This design was run with a modified .lib file in place of the original IHP SG13G2 PDK's. Gate delays, capacitances and power were changed (see the excerpt below), so these are not the results of the original IHP SG13G2. The PDK's .lef, .gds and wire RC files are unchanged.

**config.mk**
```make
export PLATFORM = ihp-sg13g2
export DESIGN_NAME = demux1_8_reg
export DESIGN_NICKNAME = d
export VERILOG_FILES = /design/src/rtl/demux1_8_reg.sv
export SDC_FILE = /design/constraint.sdc
export NUM_CORES = 1
export LEC_CHECK = 0
export BUFFER_PORTS_ARGS = -buffer_cell sg13g2_buf_4
export CAP_MARGIN = 40
export CORE_ASPECT_RATIO = 1.25
export CORE_MARGIN = 30
export CORE_UTILIZATION = 30
export DETAILED_ROUTE_END_ITERATION = 10
export LIB_FILES = /design/modified/sg13g2_stdcell_typ_1p20V_25C.lib
export SETUP_SLACK_MARGIN = 0.5
export SLEW_MARGIN = 40
export SYNTH_ARGS = -nofsm -noshare
export SYNTH_HDL_FRONTEND = slang
export SYNTH_SLANG_ARGS = --single-unit
```
**constraint.sdc**
```tcl
create_clock -name clk -period 2.37 [get_ports clk]
set_clock_uncertainty 0.1 [all_clocks]
set_input_delay 0.474 -clock clk [delete_from_list [all_inputs] [get_ports clk]]
set_output_delay 0.474 -clock clk [all_outputs]
set_load 0.02 [all_outputs]
```
**src/rtl/demux1_8_reg.sv**
```systemverilog
// Registered 1-to-8 demultiplexer with manual or auto-incrementing slot select.
// It tracks which slots have been written in a frame, pulses frame_valid when all 8 are written, and pulses overrun when a slot is rewritten.
module demux1_8_reg (
  input  logic       clk,
  input  logic       rst,
  input  logic       din,
  input  logic [2:0] sel,
  input  logic       en,
  input  logic       auto,
  output logic [7:0] out,
  output logic [2:0] cur_sel,
  output logic       frame_valid,
  output logic       overrun,
  output logic       dbg_state,
  output logic [7:0] dbg_mask,
  output logic [2:0] dbg_cnt
);

  typedef enum logic {
    S_IDLE = 1'b0,
    S_FILL = 1'b1
  } state_t;

  state_t     r_state;
  logic [2:0] r_cnt;
  logic [7:0] r_mask;
  logic       r_auto_q;

  logic       w_auto_rise;
  logic [2:0] w_cnt_eff;
  logic [2:0] w_slot;
  logic [7:0] w_slot_oh;
  logic [7:0] w_mask_eff;
  logic [7:0] w_mask_new;

  // Entering auto mode starts a fresh frame at slot 0, in the same cycle as the first auto write.
  assign w_auto_rise = auto & ~r_auto_q;
  assign w_cnt_eff   = w_auto_rise ? 3'd0 : r_cnt;
  assign w_mask_eff  = w_auto_rise ? 8'h00 : r_mask;
  assign w_slot      = auto ? w_cnt_eff : sel;
  assign w_slot_oh   = 8'b0000_0001 << w_slot;
  assign w_mask_new  = w_mask_eff | w_slot_oh;

  assign dbg_state = r_state;
  assign dbg_mask  = r_mask;
  assign dbg_cnt   = r_cnt;

  always_ff @(posedge clk) begin
    if (rst) begin
      out         <= 8'h00;
      cur_sel     <= 3'd0;
      frame_valid <= 1'b0;
      overrun     <= 1'b0;
      r_state     <= S_IDLE;
      r_cnt       <= 3'd0;
      r_mask      <= 8'h00;
      r_auto_q    <= 1'b0;
    end else begin
      r_auto_q    <= auto;
      frame_valid <= 1'b0;
      overrun     <= 1'b0;
      if (en) begin
        out[w_slot] <= din;
        cur_sel     <= w_slot;
        if (auto) r_cnt <= w_cnt_eff + 3'd1;
        overrun <= |(w_mask_eff & w_slot_oh);
        if (&w_mask_new) begin
          frame_valid <= 1'b1;
          r_mask      <= 8'h00;
          r_state     <= S_IDLE;
        end else begin
          r_mask  <= w_mask_new;
          r_state <= S_FILL;
        end
      end else if (w_auto_rise) begin
        r_cnt   <= 3'd0;
        r_mask  <= 8'h00;
        r_state <= S_IDLE;
      end
    end
  end

endmodule
```
**ihp-sg13g2_excerpts/config.mk**
```make
# Excerpt of ihp-sg13g2/config.mk
# A value set with ?= is a default, which the design's own settings replace.
export DONT_USE_CELLS += \
sg13g2_lgcp_1 \
sg13g2_sighold \
sg13g2_slgcp_1 \
sg13g2_dfrbp_2
export IO_PLACER_V ?= Metal2
export IO_PLACER_H ?= Metal3
export MIN_ROUTING_LAYER    ?= Metal2
export MAX_ROUTING_LAYER    ?= Metal5
```
**ihp-sg13g2_excerpts/tech.lef**
```lef
# Excerpt of ihp-sg13g2/lef/sg13g2_tech.lef
LAYER Metal2
  TYPE ROUTING ;
  DIRECTION VERTICAL ;
  PITCH 0.48 ;
  WIDTH 0.20 ;
END Metal2
LAYER Metal3
  TYPE ROUTING ;
  DIRECTION HORIZONTAL ;
  PITCH 0.42 ;
  WIDTH 0.20 ;
END Metal3
LAYER Metal4
  TYPE ROUTING ;
  DIRECTION VERTICAL ;
  PITCH 0.48 ;
  WIDTH 0.20 ;
END Metal4
LAYER Metal5
  TYPE ROUTING ;
  DIRECTION HORIZONTAL ;
  PITCH 0.42 ;
  WIDTH 0.20 ;
END Metal5
# Excerpt of ihp-sg13g2/lef/sg13g2_stdcell.lef
SITE CoreSite
  CLASS CORE ;
  SIZE 0.48 BY 3.78 ;
END CoreSite
```
**ihp-sg13g2_excerpts/setRC.tcl**
```tcl
# Excerpt of ihp-sg13g2/setRC.tcl
# kohm/um and pF/um, for estimates until the routed wires are extracted.
set_layer_rc -layer Metal2 -resistance 2.53519E-03 -capacitance 1.69121E-04
set_layer_rc -layer Metal3 -resistance 1.54329E-03 -capacitance 1.82832E-04
set_layer_rc -layer Metal4 -resistance 6.31424E-04 -capacitance 1.66454E-04
set_layer_rc -layer Metal5 -resistance 6.84051E-04 -capacitance 8.57431E-05
set_wire_rc -signal -resistance 2.07259E-03 -capacitance 1.73072E-04
set_wire_rc -clock -resistance 2.48603E-03 -capacitance 1.44812E-04
```
**ihp-sg13g2_excerpts/modified/cells.lib**
```liberty
/* modified .lib (not the original values) */
/* An excerpt, not the whole library; the values are the modified ones that the flow read. Cells:
   for some kinds of gate, the type with the most instances after synthesis of the first run. It
   also covers part of the worst setup path after layout of the first run. Some of that path's arcs
   have their delay table, with only the index points near the path's slews and loads. Where several
   tables fit an arc's edges, the slowest sets its delay; tables that set no delay on this path are
   left out. The other tables are samples, cut to their first index points. Everything else is left
   out. */
/* /design/modified/sg13g2_stdcell_typ_1p20V_25C.lib (modified) */
library (sg13g2_stdcell_typ_1p20V_25C) {
  delay_model : table_lookup;
  capacitive_load_unit (1,pf);
  leakage_power_unit : "1pW";
  time_unit : "1ns";
  voltage_unit : "1V";
  input_threshold_pct_fall : 50;
  input_threshold_pct_rise : 50;
  nom_voltage : 1.2;
  output_threshold_pct_fall : 50;
  output_threshold_pct_rise : 50;
  slew_lower_threshold_pct_fall : 20;
  slew_lower_threshold_pct_rise : 20;
  slew_upper_threshold_pct_fall : 80;
  slew_upper_threshold_pct_rise : 80;
  power_lut_template (POWER_7x7ds1) {
    variable_1 : input_transition_time;
    variable_2 : total_output_net_capacitance;
  }
  lu_table_template (TIMING_DELAY_7x7ds1) {
    variable_1 : input_net_transition;
    variable_2 : total_output_net_capacitance;
  }
  power_lut_template (passive_POWER_7x1ds1) {
    variable_1 : input_transition_time;
  }
  cell (sg13g2_a221oi_1) {
    area : 14.5152;
    cell_leakage_power : 93.135;
    pin (Y) {
      direction : "output";
      function : "!((A1*A2)+(B1*B2)+C1)";
      max_capacitance : 0.3;
      timing () {
        related_pin : "A1";
        timing_sense : negative_unate;
        timing_type : combinational;
        when : "(A2 * !B1 * !B2 * !C1)";
        cell_fall (TIMING_DELAY_7x7ds1) {
          index_1 ("0.0966, 0.174, 0.3294");
          index_2 ("0.001, 0.0234, 0.039");
          values ( \
            "0.149506, 0.330924, 0.443283", \
            "0.191039, 0.396756, 0.513383", \
            "0.251907, 0.503634, 0.63699" \
          );
        }
      }
      internal_power () {
        related_pin : "C1";
        rise_power (POWER_7x7ds1) {
          index_1 ("0.0186, 0.0966");
          index_2 ("0.001, 0.0234, 0.039");
          values ( \
            "0.00504611, 0.0054692, 0.00547061", \
            "0.00485211, 0.00514561, 0.00519244" \
          );
        }
      }
    }
    pin (A1) {
      direction : "input";
      capacitance : 0.00240291;
    }
    pin (A2) {
      direction : "input";
      capacitance : 0.002432;
    }
    pin (B1) {
      direction : "input";
      capacitance : 0.00236887;
    }
    pin (B2) {
      direction : "input";
      capacitance : 0.00244668;
    }
    pin (C1) {
      direction : "input";
      capacitance : 0.00231328;
    }
  }
  cell (sg13g2_and2_1) {
    area : 9.072;
    cell_leakage_power : 127.977;
    pin (X) {
      direction : "output";
      function : "(A*B)";
      max_capacitance : 0.3;
      timing () {
        related_pin : "B";
        timing_sense : positive_unate;
        timing_type : combinational;
        cell_fall (TIMING_DELAY_7x7ds1) {
          index_1 ("0.0186, 0.0966");
          index_2 ("0.001, 0.0234, 0.039");
          values ( \
            "0.0940105, 0.180486, 0.234118", \
            "0.14897, 0.237176, 0.291027" \
          );
        }
      }
    }
    pin (A) {
      direction : "input";
      capacitance : 0.00246628;
    }
    pin (B) {
      direction : "input";
      capacitance : 0.00246004;
    }
  }
  cell (sg13g2_buf_1) {
    area : 7.2576;
    cell_leakage_power : 100.388;
    pin (X) {
      direction : "output";
      function : "A";
      max_capacitance : 0.3;
      timing () {
        related_pin : "A";
        timing_sense : positive_unate;
        timing_type : combinational;
        cell_rise (TIMING_DELAY_7x7ds1) {
          index_1 ("0.0186, 0.0966");
          index_2 ("0.001, 0.0234");
          values ( \
            "0.0482099, 0.111856", \
            "0.0804851, 0.144751" \
          );
        }
      }
    }
    pin (A) {
      direction : "input";
      capacitance : 0.0024671;
    }
  }
  cell (sg13g2_dfrbpq_1) {
    area : 48.9888;
    cell_leakage_power : 474.78;
    pin (Q) {
      direction : "output";
      function : "IQ";
      max_capacitance : 0.3;
    }
    pin (CLK) {
      direction : "input";
      capacitance : 0.00304665;
      internal_power () {
        rise_power (passive_POWER_7x1ds1) {
          index_1 ("0.0186, 0.0966, 0.174");
          values ( \
            "0.0106049, 0.0102341, 0.0102594" \
          );
        }
      }
    }
    pin (D) {
      direction : "input";
      capacitance : 0.00156158;
    }
    pin (RESET_B) {
      direction : "input";
      capacitance : 0.00559533;
    }
    ff (IQ,IQN) {
      clear : "RESET_B'";
      clocked_on : "CLK";
      next_state : "D";
    }
  }
  cell (sg13g2_dfrbpq_2) {
    area : 50.8032;
    pin (Q) {
      direction : "output";
      function : "IQ";
      max_capacitance : 0.6;
      timing () {
        related_pin : "CLK";
        timing_sense : non_unate;
        timing_type : rising_edge;
        cell_fall (TIMING_DELAY_7x7ds1) {
          index_1 ("0.0186, 0.0966");
          index_2 ("0.001, 0.0468");
          values ( \
            "0.221839, 0.304795", \
            "0.271816, 0.354676" \
          );
        }
      }
    }
    pin (CLK) {
      direction : "input";
      capacitance : 0.00305697;
    }
    pin (D) {
      direction : "input";
      capacitance : 0.00156561;
    }
    pin (RESET_B) {
      direction : "input";
      capacitance : 0.00564379;
    }
    ff (IQ,IQN) {
      clear : "RESET_B'";
      clocked_on : "CLK";
      next_state : "D";
    }
  }
  cell (sg13g2_inv_1) {
    area : 5.4432;
    cell_leakage_power : 52.2927;
    pin (Y) {
      direction : "output";
      function : "!(A)";
      max_capacitance : 0.3;
    }
    pin (A) {
      direction : "input";
      capacitance : 0.00272408;
    }
  }
  cell (sg13g2_inv_2) {
    area : 7.2576;
    pin (Y) {
      direction : "output";
      function : "!(A)";
      max_capacitance : 0.6;
      timing () {
        related_pin : "A";
        timing_sense : negative_unate;
        timing_type : combinational;
        cell_fall (TIMING_DELAY_7x7ds1) {
          index_1 ("0.0186, 0.0966, 0.174");
          index_2 ("0.001, 0.0468, 0.078");
          values ( \
            "0.0285496, 0.11825, 0.175157", \
            "0.0564599, 0.193461, 0.255816", \
            "0.0708876, 0.249463, 0.32276" \
          );
        }
      }
    }
    pin (A) {
      direction : "input";
      capacitance : 0.00539114;
    }
  }
  cell (sg13g2_mux2_1) {
    area : 18.144;
    cell_leakage_power : 312.851;
    pin (X) {
      direction : "output";
      function : "(!S*A0)+(S*A1)";
      max_capacitance : 0.3;
      timing () {
        related_pin : "A0";
        timing_sense : positive_unate;
        timing_type : combinational;
        cell_rise (TIMING_DELAY_7x7ds1) {
          index_1 ("0.0186, 0.0966");
          index_2 ("0.001, 0.0234, 0.039");
          values ( \
            "0.114311, 0.216491, 0.280719", \
            "0.165695, 0.268357, 0.332724" \
          );
        }
      }
      internal_power () {
        related_pin : "S";
        rise_power (POWER_7x7ds1) {
          index_1 ("0.0186, 0.0966");
          index_2 ("0.001, 0.0234, 0.039");
          values ( \
            "0.0127982, 0.0133349, 0.0133737", \
            "0.0126695, 0.0131789, 0.0132612" \
          );
        }
      }
    }
    pin (A0) {
      direction : "input";
      capacitance : 0.00289177;
    }
    pin (A1) {
      direction : "input";
      capacitance : 0.00299999;
    }
    pin (S) {
      direction : "input";
      capacitance : 0.00525232;
    }
  }
  cell (sg13g2_nand2_1) {
    area : 7.2576;
    cell_leakage_power : 82.0581;
    pin (Y) {
      direction : "output";
      function : "!(A*B)";
      max_capacitance : 0.3;
      timing () {
        related_pin : "A";
        timing_sense : negative_unate;
        timing_type : combinational;
        cell_rise (TIMING_DELAY_7x7ds1) {
          index_1 ("0.0186, 0.0966, 0.174");
          index_2 ("0.001, 0.0234");
          values ( \
            "0.0338498, 0.129422", \
            "0.0651213, 0.192974", \
            "0.0807272, 0.243329" \
          );
        }
      }
    }
    pin (A) {
      direction : "input";
      capacitance : 0.00349198;
    }
    pin (B) {
      direction : "input";
      capacitance : 0.00360353;
    }
  }
  cell (sg13g2_nor2_1) {
    area : 7.2576;
    cell_leakage_power : 60.5342;
    pin (Y) {
      direction : "output";
      function : "!(A+B)";
      max_capacitance : 0.3;
      timing () {
        related_pin : "A";
        timing_sense : negative_unate;
        timing_type : combinational;
        cell_rise (TIMING_DELAY_7x7ds1) {
          index_1 ("0.0186, 0.0966");
          index_2 ("0.001, 0.0234, 0.039");
          values ( \
            "0.0469816, 0.193667, 0.29422", \
            "0.0734839, 0.228525, 0.329416" \
          );
        }
      }
    }
    pin (A) {
      direction : "input";
      capacitance : 0.00328393;
    }
    pin (B) {
      direction : "input";
      capacitance : 0.00315258;
    }
  }
  cell (sg13g2_o21ai_1) {
    area : 9.072;
    cell_leakage_power : 134.238;
    pin (Y) {
      direction : "output";
      function : "!((A1+A2)*B1)";
      max_capacitance : 0.3;
      timing () {
        related_pin : "A1";
        timing_sense : negative_unate;
        timing_type : combinational;
        cell_rise (TIMING_DELAY_7x7ds1) {
          index_1 ("0.0186, 0.0966");
          index_2 ("0.001, 0.0234");
          values ( \
            "0.0935781, 0.313078", \
            "0.133488, 0.358445" \
          );
        }
      }
    }
    pin (A1) {
      direction : "input";
      capacitance : 0.00320297;
    }
    pin (A2) {
      direction : "input";
      capacitance : 0.00317357;
    }
    pin (B1) {
      direction : "input";
      capacitance : 0.00304915;
    }
  }
  cell (sg13g2_or2_1) {
    area : 9.072;
    cell_leakage_power : 124.087;
    pin (X) {
      direction : "output";
      function : "(A+B)";
      max_capacitance : 0.3;
      timing () {
        related_pin : "A";
        timing_sense : positive_unate;
        timing_type : combinational;
        cell_rise (TIMING_DELAY_7x7ds1) {
          index_1 ("0.0186, 0.0966");
          index_2 ("0.001, 0.0234, 0.039");
          values ( \
            "0.0901867, 0.195746, 0.265238", \
            "0.149649, 0.256045, 0.325622" \
          );
        }
      }
    }
    pin (A) {
      direction : "input";
      capacitance : 0.00209844;
    }
    pin (B) {
      direction : "input";
      capacitance : 0.00195255;
    }
  }
  cell (sg13g2_tiehi) {
    area : 7.2576;
    cell_leakage_power : 48.7755;
    pin (L_HI) {
      direction : "output";
      function : "1";
    }
  }
}
```
Results with the modified .lib:
# After elaboration in Yosys (flattened, before gate mapping)
# Index checks and enable logic that the tools add are counted.
word_totals:
  wordCells: 37
  output_inout_bits: 25
  inputBits: 8
  reg_bits: 26
classes:
  shift: 1
  bitwise: 5
  muxes: 14
  order_cmp: 2
  eq_ne: 1
  n_addsub: 1
  reduce_logical: 5
ops:
  columns: ["operator", "n"]
  rows:
  - ["$mux W8", 3]
  - ["$mux W3", 4]
  - ["$and A8 B8 Y8", 1]
  - ["$bwmux W8", 1]
  - ["$or A8 B8 Y8", 1]
  - ["$reduce_and A8 Y1", 1]
  - ["$reduce_or A8 Y1", 1]
  - ["$shl A1 B3 Y8 const A", 1]
  - ["$mux W1", 5]
  - ["$lt A3 B4 Y1 const B", 1]
  - ["$add A3 B1 Y3 const B", 1]
  - ["$demux W1 S3", 1]
  - ["$ge A3 B1 Y1 const B", 1]
  - ["$ne A2 B1 Y1 const B", 1]
  - ["$not A1 Y1", 2]
  - ["$reduce_bool A2 Y1", 1]
  - ["$reduce_or A2 Y1", 1]
  - ["$and A1 B1 Y1", 1]
  - ["$logic_and A1 B1 Y1", 1]

# Longest topological paths before layout
# Gate-level depths: netlist of the first run.
logic_depth:
  depth_word: 9
  mapped_depth: 8

# Worst setup path after synthesis of the first run
# No wires, ideal clock.
synth_timing:
  path_kind: "input to register"
  start: "input auto"
  end: "register frame_valid"
  slack_ns: 0.416
  required_ns: 2.106
  arrival_ns: 1.691
  cell_stages: 7
  setup_ns: 0.164
  cell_sequence: "buf_8 nor2b_1 a22oi_1 or3_1 a221oi_1 buf_2 and3_1"
synth_between:
  elab_chain_len: 7
synth_lines:
  columns: ["item", "line_no", "source"]
  rows:
  - ["start, declared", "9", "input logic auto,"]
  - ["$and A1 B1 Y1", "37", "assign w_auto_rise = auto & ~r_auto_q;"]
  - ["$mux W3", null, null]
  - ["$mux W3", "40", "assign w_slot = auto ? w_cnt_eff : sel;"]
  - ["$shl A1 B3 Y8", "41", "assign w_slot_oh = 8'b0000_0001 << w_slot;"]
  - ["$or A8 B8 Y8 (*)", "42", "assign w_mask_new = w_mask_eff | w_slot_oh;"]
  - ["$reduce_and A8 Y1 (*)", "67", "if (&w_mask_new) begin"]
  - ["$mux W1 (*)", "67", null]
  - ["end signal, assigned", "52", "frame_valid <= 1'b0;"]
  - ["end signal, assigned", "60", "frame_valid <= 1'b0;"]
  - ["end signal, assigned", "68", "frame_valid <= 1'b1;"]
  - ["end, declared", "12", "output logic frame_valid,"]
# Every way passes the cells marked *; elsewhere a longest branch is shown, timed or not.
# A chain may end at the register's enable or synchronous reset.

# Final worst setup path of the first run
layout_timing:
  start: "register r_auto_q"
  end: "register overrun"
layout_between:
  elab_chain_len: 7
layout_lines:
  columns: ["item", "line_no", "source"]
  rows:
  - ["start, declared", "27", "logic r_auto_q;"]
  - ["start signal, assigned", "59", "r_auto_q <= auto;"]
  - ["$not A1 Y1 (*)", "37", null]
  - ["$and A1 B1 Y1 (*)", "37", null]
  - ["$mux W3", null, null]
  - ["$mux W3", "40", null]
  - ["$shl A1 B3 Y8", "41", null]
  - ["$and A8 B8 Y8 (*)", "66", "overrun <= |(w_mask_eff & w_slot_oh);"]
  - ["$reduce_or A8 Y1 (*)", "66", null]
  - ["end signal, assigned", "66", null]
  - ["end, declared", "13", "output logic overrun,"]
# Marked as above.

# Use of the excerpt's cells after synthesis of the first run
synth_cell_usage:
  columns: ["cell", "n", "area_um2"]
  rows:
  - ["dfrbpq_1", 26, 1273.7]
  - ["nand2_1", 16, 116.1]
  - ["a221oi_1", 12, 174.2]
  - ["and2_1", 11, 99.8]
  - ["mux2_1", 10, 181.4]
  - ["nor2_1", 9, 65.3]
  - ["inv_1", 8, 43.5]
  - ["or2_1", 7, 63.5]
  - ["o21ai_1", 6, 54.4]
  - ["buf_1", 5, 36.3]
  - ["tiehi", 1, 7.3]
  - ["other types (13)", 50, 544.1]
  - ["total", 161, 2659.6]

# Worst setup path after layout of the first run, arc by arc
# Loads are pin plus wire capacitance. Wire resistance can move a delay away from a plain table lookup.
layout_launch:
  path_kind: "register to register"
  launch_clk_at_ns: 0.1926
layout_path_arcs:
  columns: ["cell", "pins", "edges", "wire_delay_in_ns", "input_slew_ns", "output_load_pF", "cell_delay_ns"]
  rows:
  - ["dfrbpq_2", "CLK to Q", "rise to fall", 0.0000, 0.0504, 0.0260, 0.2874]
  - ["buf_8", "A to X", "fall to fall", 0.0001, 0.0695, 0.0078, 0.0870]
  - ["and2_1", "B to X", "fall to fall", 0.0001, 0.0198, 0.0088, 0.1252]
  - ["a22oi_1", "B1 to Y", "fall to rise", 0.0001, 0.0593, 0.0057, 0.1734]
  - ["buf_2", "A to X", "rise to rise", 0.0000, 0.1544, 0.0139, 0.1279]
  - ["buf_1", "A to X", "rise to rise", 0.0004, 0.0424, 0.0064, 0.0734]
  - ["buf_1", "A to X", "rise to rise", 0.0001, 0.0346, 0.0070, 0.0720]
  - ["buf_1", "A to X", "rise to rise", 0.0001, 0.0367, 0.0034, 0.0626]
  - ["buf_1", "A to X", "rise to rise", 0.0000, 0.0237, 0.0034, 0.0570]
  - ["buf_2", "A to X", "rise to rise", 0.0000, 0.0230, 0.0146, 0.0765]
  - ["inv_2", "A to Y", "rise to fall", 0.0002, 0.0388, 0.0095, 0.0546]
  - ["a221oi_1", "B1 to Y", "fall to rise", 0.0001, 0.0382, 0.0033, 0.2106]
  - ["a221oi_1", "A1 to Y", "rise to fall", 0.0000, 0.2033, 0.0026, 0.2175]
layout_capture:
  arrival_ns: 1.8187
  required_ns: 2.2480
  slack_ns: 0.4293

Results with the modified .lib:
==> results.txt, run 1 <==
Cell Int Power: 786.9 µW
Tapcells: 0
RSZ-0062 raised after global routing: true
WP data required: 2250 ps
Most numerous cell on the critical path: buf_1
Slew Limit Headroom: 0.9048
Grt ovf: 0
Width of the die: 144.2 µm
Routed wire per std cell: 24.36 µm
Drt total wl: 6.284 mm
First DRT Iteration DRCs: 99
DRC Markers: 0
CTS tree: built
Hold Buf Count CTS: 0
Yosys reg bits: 26
PD cells: 251.1 nW/µm²
CP peak stage delay: 290 ps
Gp weighted congestion: 0.4892
Vias: 1471
Outcome: finished clean
Peak supply drop: 0.0009719 V
Crit path time final: 1941 ps
Sequential share of the synthesized area: 0.4789
Root Driver: buf_4
Num CTS Buffers: 5
Final setup viols: 0
Pin count of the biggest net entering global routing: 9
Metal3 WL: 2.420 mm
Metal2 WL: 3.475 mm
Routed Antenna Nets: 0
Worst Tran Pin Value: 238.7 ps
Hold Fails Final Rpt: 0
Setup TNS Final: 0 ps
Hold/Removal Path Class: flip-flop to flip-flop
Metal4 WL: 388 µm
Startpoint type of the worst setup path: flip-flop
Synth Warn #: 1
Final core utilization: 0.4415
Cells on worst reg2reg path: 12
Core ar.: 8524 µm²
Area growth syn-to-layout: 41.47%
CP endpoint kind: flip-flop
Max-fanout violation count: 0
Fillers: 529
Metal2 Use GR: 0.09615
Multi-input logic area: 1234 µm²
CP max-delay cell: dfrbpq_2
CP arrival: 1820 ps
H-tree depth: 2
Clock Latency Late Sink: 190 ps
Cell Rows: 27
Top cell type's share of synthesized area: 0.4789
Total of max-cap violations: 0
Critical Path, Cell by Cell: buf_8 -> and2_1 -> a22oi_1 -> buf_2 -> buf_1 -> buf_1 -> buf_1 -> buf_1 -> buf_2 -> inv_2 -> a221oi_1 -> a221oi_1
Port bufs: 32
Clk buf depth: 2
Initial antenna violation count: 0
Mean Syn Cell Area: 16.52 µm²
Logic pwr share: 0.126
Max-slew violations: 0
Crit-path max FO: 4
Gr usage total: 0.03555
Synth unique cells: 24
Clock Sinks: 26
Clk pwr share: 0.251
Sequential cell area: 1279 µm²
First-pass GRT wire length: 9.345 mm
Sw Ratio: 0.1671
Routed vias/inst: 5.702
Layer with the highest usage: Metal2
First-pass iteration count of the detailed router: 4
Largest area contributor in the netlist: dfrbpq_1
Mapped Cells: 161
Mapped Area: 2660 µm²
GR Layer Usage Metal4: 0.002919
Vias in the first global route: 1427
Hold Path Cell Cnt: 2
Fmax: 515.3 MHz
HPWL after DPL: 4.732 mm
Ratio of cells with drive above 1 in the final layout: 0.2519
Switching pwr: 157.9 µW
Initial core utilization: 0.3120
Final worst-path cycle share: 0.8189
Top cells by area, synth: dfrbpq_1, mux2_1, a221oi_1
Grt Metal3 use: 0.04996
CTS clk-pin slew, worst paths: 50 ps
Critical path class: flip-flop to flip-flop
Die footprint: 23840 µm²
N_diodes: 0
Ports: 33
Nets: 266
Height of the die: 165.3 µm
Leakage: 271.3 nW
Share of power burned in registers: 0.623
[synth_stat cells (all sizes together)]
library cell,count
a21o,2
a21oi,8
a221oi,12
a22oi,7
and2,11
and3,2
buf,9
dfrbpq,26
inv,8
mux2,10
nand2,16
nand2b,4
nand3,6
nand3b,3
nand4,3
nor2,9
nor2b,7
nor3,3
o21ai,6
or2,7
or3,1
tiehi,1
[final timing paths]
path / startpoint / end / slack, ps
setup / recovery: r_auto_q / overrun / 430
hold reg to reg: cur_sel[1] / cur_sel[1] / 360
hold / removal: cur_sel[1] / cur_sel[1] / 360
setup reg to reg: r_auto_q / overrun / 430
[sequential cells by signal (all words and copies together), names as in the netlist]
| name | flops |
|---|---|
| out | 8 |
| dbg_mask | 8 |
| overrun | 1 |
| frame_valid | 1 |
| dbg_state | 1 |
| dbg_cnt | 3 |
| cur_sel | 3 |
| r_auto_q | 1 |
[power groups by stage]
stage                     registers (mW)  logic (mW)  clock network, mW
final                              0.589       0.119              0.237
after global placement             0.596      0.0988                  0
after floorplan                    0.600      0.0567                  0
after detailed placement           0.596      0.0986                  0
after global routing               0.589       0.129              0.261
after CTS                          0.588       0.111              0.243
[cell families after synthesis]
kind of cell           synth area share
AO/OA/AOI/OAI                    0.1513
AND/OR/NAND/NOR                  0.2388
multiplexers                    0.06822
flip-flops                       0.4789
other                          0.002729
buffers and inverters           0.06003
[cell type report]
class                   instances  share of cell area
clock buffers                   7             0.02411
repair buffers                 74              0.2459
inverters                       8             0.01205
multi-input cells             117              0.3279
tie cells                      26             0.05014
flip-flops and latches         26              0.3399
[metrics by stage]
| stage | instances | setup slack, ps | power (mW) | hold WS (ps) | area (µm²) |
|---|---|---|---|---|---|
| after floorplan | 186 | 492.6 | 0.6572 | 403.0 | 2872 |
| after global placement | 227 | 173.4 | 0.6950 | 357.3 | 3329 |
| after detailed placement | 227 | 137.9 | 0.6947 | 350.3 | 3329 |
| after CTS | 252 | 497.7 | 0.9427 | 359.9 | 3625 |
| after global routing | 258 | 351.5 | 0.9780 | 354.4 | 3763 |
| final | 258 | 429.3 | 0.9451 | 361.4 | 3763 |
[layout by cell type (no fill, tap or decap), types with 2 or more instances in the layout]
cell type  count
a21oi_1        7
mux2_1        10
inv_1          7
buf_1         24
dfrbpq_2       3
nor2b_1        6
and3_1         2
nor2_1         8
a22oi_1        7
tiehi         26
and2_1        10
nor3_1         3
nand2b_1       4
buf_8          6
nand3b_1       3
buf_4         37
buf_2         13
a21o_1         2
nand2_1       16
a221oi_1      12
dfrbpq_1      23
nand3_1        6
o21ai_1        6
nand4_1        3
or2_1          7
[routing by layer]
layer   up-vias  part of all wire
Metal5        -                 0
Metal4        0             0.062
Metal3       67              0.39
Metal2      641              0.55
Metal1      763                 -
[critical path: cells and delay by family (launching register included)]
| family | cells | cell delay, ps |
|---|---|---|
| simple gates | 1 | 130 |
| buf+inv | 8 | 610 |
| flops | 1 | 290 |
| compound gates | 3 | 600 |
[what timing repair did]
| item | in CTS | in global routing |
|---|---|---|
| pin swaps | 13 | 22 |
| setup buffers | 18 | 6 |
| setup endpoints to repair | 13 | 18 |
| resized for setup | 17 | 11 |
Note: power is estimated with default switching activity, not from simulation.
==> run 2, diff against run 1 <==
Settings changed: ABC_AREA set to 1.
Clock period 2.37 ns to 1.62 ns, I/O delays scaled along.
Results with the modified .lib:
==> run 2 against run 1 <==
  * The run now ends with setup timing unresolved
  * Core utilization grew 5.2 points
  * Critical path type unchanged
  * First-iteration DRC count shrank 28%
  * Design area grew 13%
  * Largest cell class is now multi-input gates
  * Area after synthesis grew 1.2%
  * Hold slack lost 100 ps
  * Clock power grew 47%
  * Count of clock-buffer cells in the layout is the same
  * Critical endpoint is now dbg_state
  * Die area grew 0.75%
  * Critical path depth shrank 1
  * Synthesized cell count grew 16%
  * Worst setup slack lost 520 ps
  * Final cell count grew 24%
==> results.txt, run 2 <==
Outcome: complete, but fails checks
Failing checks: setup timing
Final setup viols: 11
Critical Path, Cell by Cell: inv_2 -> nor3_2 -> nor2b_2 -> buf_2 -> nor3_2 -> nor2_2 -> nor2_2 -> nand2_2 -> nor3_2 -> buf_2 -> nor3_1
Reg-to-reg slack, setup: -90 ps
CP endpoint kind: flip-flop
Ratio of cells with drive above 1 in the final layout: 0.4174
Vias: 1554
Hold/Removal Path Class: primary input to flip-flop
Ys flop type: dfrbpq_1
Mapped Area: 2693 µm²
Fmax: 586.0 MHz
Most numerous cell on the critical path: nor3_2
Fillers: 529
Pin count of the biggest net entering global routing: 9
Synth Warn #: 1
Leakage: 251.4 nW
DRC Markers: 0
Final worst-path cycle share: 1.053
Port bufs: 32
Gr usage total: 0.03535
Reg-to-Reg End: dbg_state
DP Worst Slack: -271.9 ps
HPWL after DPL: 5.110 mm
Sequential share of the synthesized area: 0.4731
WP data required: 1560 ps
Max-fanout violation count: 0
Startpoint type of the worst setup path: flip-flop
First-pass iteration count of the detailed router: 6
Slew Limit Headroom: 0.8959
CP endpoint: dbg_state
Worst setup startpoint: dbg_cnt[0]
Drt total wl: 6.463 mm
CP arrival: 1640 ps
Height of the die: 165.9 µm
Total of max-cap violations: 0
Top cells by area, synth: dfrbpq_1, nor2_1, nor3_1
Ports: 33
Pwr Total: 1.477 mW
Root Driver: buf_4
Initial core utilization: 0.3123
Width of the die: 144.7 µm
Num CTS Buffers: 5
Clock Sinks: 26
Cells on worst reg2reg path: 11
First-pass GRT wire length: 9.648 mm
Peak supply drop: 0.004953 V
Final worst setup slack: -86.54 ps
Worst Tran Pin Value: 261.1 ps
Cell Rows: 27
Routed Antenna Nets: 0
Crit path time final: 1707 ps
Mapped Cells: 187
Core ar.: 8622 µm²
Mean Syn Cell Area: 14.40 µm²
Synth unique cells: 22
Top cell type's share of synthesized area: 0.4731
Worst r2r src: dbg_cnt[0]
Clock Latency Late Sink: 200 ps
N_diodes: 0
Vias in the first global route: 1568
Critical path class: flip-flop to flip-flop
Commonest non-fill, non-tap cell in the layout: buf_1
Max-slew violations: 0
Gp weighted congestion: 0.4917
Initial antenna violation count: 0
PD cells: 347.5 nW/µm²
CP peak stage delay: 280 ps
CTS clk-pin slew, worst paths: 50 ps
CP max-delay cell: dfrbpq_2
Area growth syn-to-layout: 57.88%
Most frequent cell after synthesis: nor2_1
Most frequent cells in the layout: buf_1, buf_4, nor2_2, nor2_1, tiehi
Tapcells: 0
Largest area contributor in the netlist: dfrbpq_1
Crit-path max FO: 6
Die footprint: 24010 µm²
Routed wire per std cell: 20.13 µm
Post-synth top cells: nor2_1, nor3_1, dfrbpq_1
CTS tree: built
First DRT Iteration DRCs: 71
Grt ovf: 0
Yosys reg bits: 26
Routed vias/inst: 4.841
Clk buf depth: 2
RSZ-0062 raised after global routing: true
H-tree depth: 2
Hold Fails Final Rpt: 0
Final core utilization: 0.4931
Nets: 329
[run 2: cell count changes after synthesis, moves of 4 or more]
cell / delta
buf_1: -5
a221oi_1: -12
nor3_1: +24
and2_1: -10
nand3_1: -5
or2_1: -7
nor2_2: +6
nand2b_1: -4
inv_1: +10
nor2_1: +43
nand2_2: +5
mux2_1: -10
nand2_1: -8
[run 2: area by class of cell]
class / count / area (µm²) / area share
clock buffer: 7 / 90.72 / 0.02134
inverter: 19 / 159.7 / 0.03756
multi-input combinational: 137 / 1419 / 0.3338
sequential: 26 / 1281 / 0.3013
tie: 26 / 188.7 / 0.04439
timing repair buffer: 106 / 1112 / 0.2616
[run 2: report_power, final]
| part | total (mW) | internal, mW | switching, mW |
|---|---|---|---|
| clock network | 0.349 | 0.200 | 0.149 |
| registers | 0.868 | 0.858 | 0.00997 |
| logic | 0.261 | 0.140 | 0.121 |
[run 2: critical path, delay by kind of cell, from the launching register on]
family | cells | cell delay (ps)
AND/OR/NAND/NOR | 8 | 830
buffers and inverters | 3 | 350
flip-flops | 1 | 280
[run 2: cell families (layout without fill, tap and decap cells)]
family          after synthesis  after routing  synth area share
flops                        26             26            0.4731
other cells                   1             26          0.002696
simple gates                117            117            0.3740
compound gates               20             20           0.07069
buf+inv                      23            132           0.07952
[run 2: worst min path at each step]
stage,cells after the start,startpoint,slack [ps],to
after floorplan,1,rst,300,r_auto_q
after CTS,3,en,250,cur_sel[0]
final,3,en,260,cur_sel[0]
after global placement,2,out[1],290,out[1]
after global routing,3,en,250,cur_sel[0]
after detailed placement,2,cur_sel[2],290,cur_sel[2]
[run 2: what timing repair did]
action	CTS	global route
endpoints found under the setup margin	25	26
cloned	0	0
hold buffers	0	0
resized for setup	28	26
endpoints found under the hold margin	0	0
pin swaps	14	16
setup buffers	10	11
[run 2: per-layer routing]
| metal | GRT usage | wire, µm |
|---|---|---|
| Metal2 | 0.08713 | 3642 |
| Metal3 | 0.05743 | 2696 |
| Metal4 | 0 | 124 |
| Metal5 | 0 | 0 |
[run 2: through the flow]
stage	hold slack (ps)	std cells	TNS (ps)	area, µm²
detailed placement	293.7	293	-3410	3736
finish	261.8	321	-766.5	4251
floorplan	304.5	212	-580.1	2963
CTS	253.3	310	-307.0	4052
global route	253.5	321	-2009	4251
global placement	292.1	293	-3032	3736
==> run 3, diff against run 2 <==
Settings changed: SKIP_LAST_GASP set to 1.
Results with the modified .lib:
==> run 3 against run 2 <==
  * The flow still finishes with violations (setup timing)
  * First-iteration DRC count up 5.6%
  * Final cell count down 0.62%
  * Register-to-register slack about the same
  * Sequential power about the same
  * Via count down 1.2%
  * Largest cell class unchanged
  * Largest power group unchanged
==> results.txt, run 3 (synthesis results as in run 2) <==
Drt total wl: 6.385 mm
Multi-input logic area: 1412 µm²
Commonest non-fill, non-tap cell in the layout: buf_1
First-pass iteration count of the detailed router: 4
Gr usage total: 0.03515
Ports: 33
Final setup viols: 11
Outcome: complete, but fails checks
Crit path time final: 1709 ps
DRC Markers: 0
Reg-to-Reg End: dbg_mask[7]
Vias: 1535
Metal4 WL: 194 µm
Width of the die: 144.7 µm
Clock Sinks: 26
Core ar.: 8622 µm²
Routed wire per std cell: 20.02 µm
Routed Antenna Nets: 0
Total of max-cap violations: 0
Peak supply drop: 0.004868 V
Nets: 327
Clk buf depth: 2
CTS clk-pin slew, worst paths: 50 ps
Metal2 WL: 3.536 mm
Fmax: 585.2 MHz
Hold/Removal Path Class: primary input to flip-flop
Max-slew violations: 0
Most frequent cells in the layout: buf_1, buf_4, nor2_1, nor2_2, tiehi
Metal3 WL: 2.654 mm
PD cells: 348.2 nW/µm²
H-tree depth: 2
Slew Limit Headroom: 0.8957
Gp weighted congestion: 0.4917
CTS tree: built
Tapcells: 0
Routed vias/inst: 4.812
Initial antenna violation count: 0
WP data required: 1560 ps
RSZ-0062 raised after global routing: true
Sequential cell area: 1281 µm²
Final worst setup slack: -88.71 ps
Final core utilization: 0.4886
Leakage: 252.6 nW
Worst Tran Pin Value: 261.5 ps
Hold Fails Final Rpt: 0
DP Worst Slack: -271.9 ps
Ratio of cells with drive above 1 in the final layout: 0.4107
CP endpoint kind: flip-flop
Max-fanout violation count: 0
CP arrival: 1650 ps
First-pass GRT wire length: 9.590 mm
Critical path class: flip-flop to flip-flop
Root Driver: buf_4
Setup TNS Final: -772.8 ps
Cell Rows: 27
Die footprint: 24010 µm²
Num CTS Buffers: 5
Reg-to-reg slack, setup: -90 ps
Cells on worst reg2reg path: 11
Failing checks: setup timing
Pin count of the biggest net entering global routing: 9
Port bufs: 32
Fillers: 531
HPWL after DPL: 5.110 mm
Worst r2r src: dbg_cnt[0]
Crit-path max FO: 6
Final worst-path cycle share: 1.055
Clock Latency Late Sink: 190 ps
Startpoint type of the worst setup path: flip-flop
CP endpoint: dbg_mask[7]
Worst setup startpoint: dbg_cnt[0]
Height of the die: 165.9 µm
Vias in the first global route: 1565
Grt ovf: 0
N_diodes: 0
Area growth syn-to-layout: 56.47%
First DRT Iteration DRCs: 75
Initial core utilization: 0.3123
==> run 3: changes by cell type in the layout (fill, tap and decap cells not counted) <==
cell and change:
inv_2 -1, inv_1 +1, buf_2 +1, nor2_1 +2, buf_8 -1, nor2_2 -2, buf_1 -2
==> run 3: stage by stage <==
step / hold slack [ps] / power [mW] / instance area [µm²] / std cells
floorplan: 304.5 / 0.9895 / 2963 / 212
global placement: 292.1 / 1.086 / 3736 / 293
detailed placement: 293.7 / 1.086 / 3736 / 293
CTS: 253.3 / 1.460 / 4019 / 310
global route: 253.5 / 1.520 / 4213 / 319
finish: 265.6 / 1.467 / 4213 / 319
==> run 3: power breakdown <==
group | total (mW) | switching, mW | internal, mW
Clock | 0.346 | 0.146 | 0.200
Combinational | 0.253 | 0.119 | 0.135
Sequential | 0.868 | 0.0100 | 0.858
Total | 1.47 | 0.274 | 1.19
==> run 3: layout make-up <==
type / count / area share
Multi-Input combinational cell: 137 / 0.3351
Timing Repair Buffer: 104 / 0.2571
Clock buffer: 7 / 0.02153
Tie cell: 26 / 0.04479
Sequential cell: 26 / 0.3040
Inverter: 19 / 0.03747
==> run 3: worst min path at each step <==
stage	cells past startpoint	slack [ps]	end	start
floorplan	1	300	r_auto_q	rst
global placement	2	290	out[1]	out[1]
finish	3	270	cur_sel[0]	en
global route	3	250	cur_sel[0]	en
CTS	3	250	cur_sel[0]	en
detailed placement	2	290	cur_sel[2]	cur_sel[2]
==> run 3: critical path: stages, from the launching register on <==
cell,delay [ps]
dfrbpq_2,280
inv_2,90
nor3_2,140
nor2b_2,130
buf_2,110
nor3_2,140
nor2_2,60
nor2_2,80
nand2_2,80
nor3_2,130
buf_2,150
nor3_1,60
==> run 3: timing repair <==
action / CTS / global route
hold buffers: 0 / 0
gates resized for setup: 25 / 25
gates cloned: 0 / 0
pin swaps: 14 / 17
setup buffers: 10 / 9
endpoints found under the hold margin: 0 / 0
setup endpoints to repair: 25 / 26
==> run 3: routing by layer <==
metal   vias to the layer above  track usage  share of wire
Metal1                      872            -              -
Metal2                      638      0.08640           0.55
Metal3                       25      0.05729           0.42
Metal4                        0            0          0.030
Metal5                        -            0              0
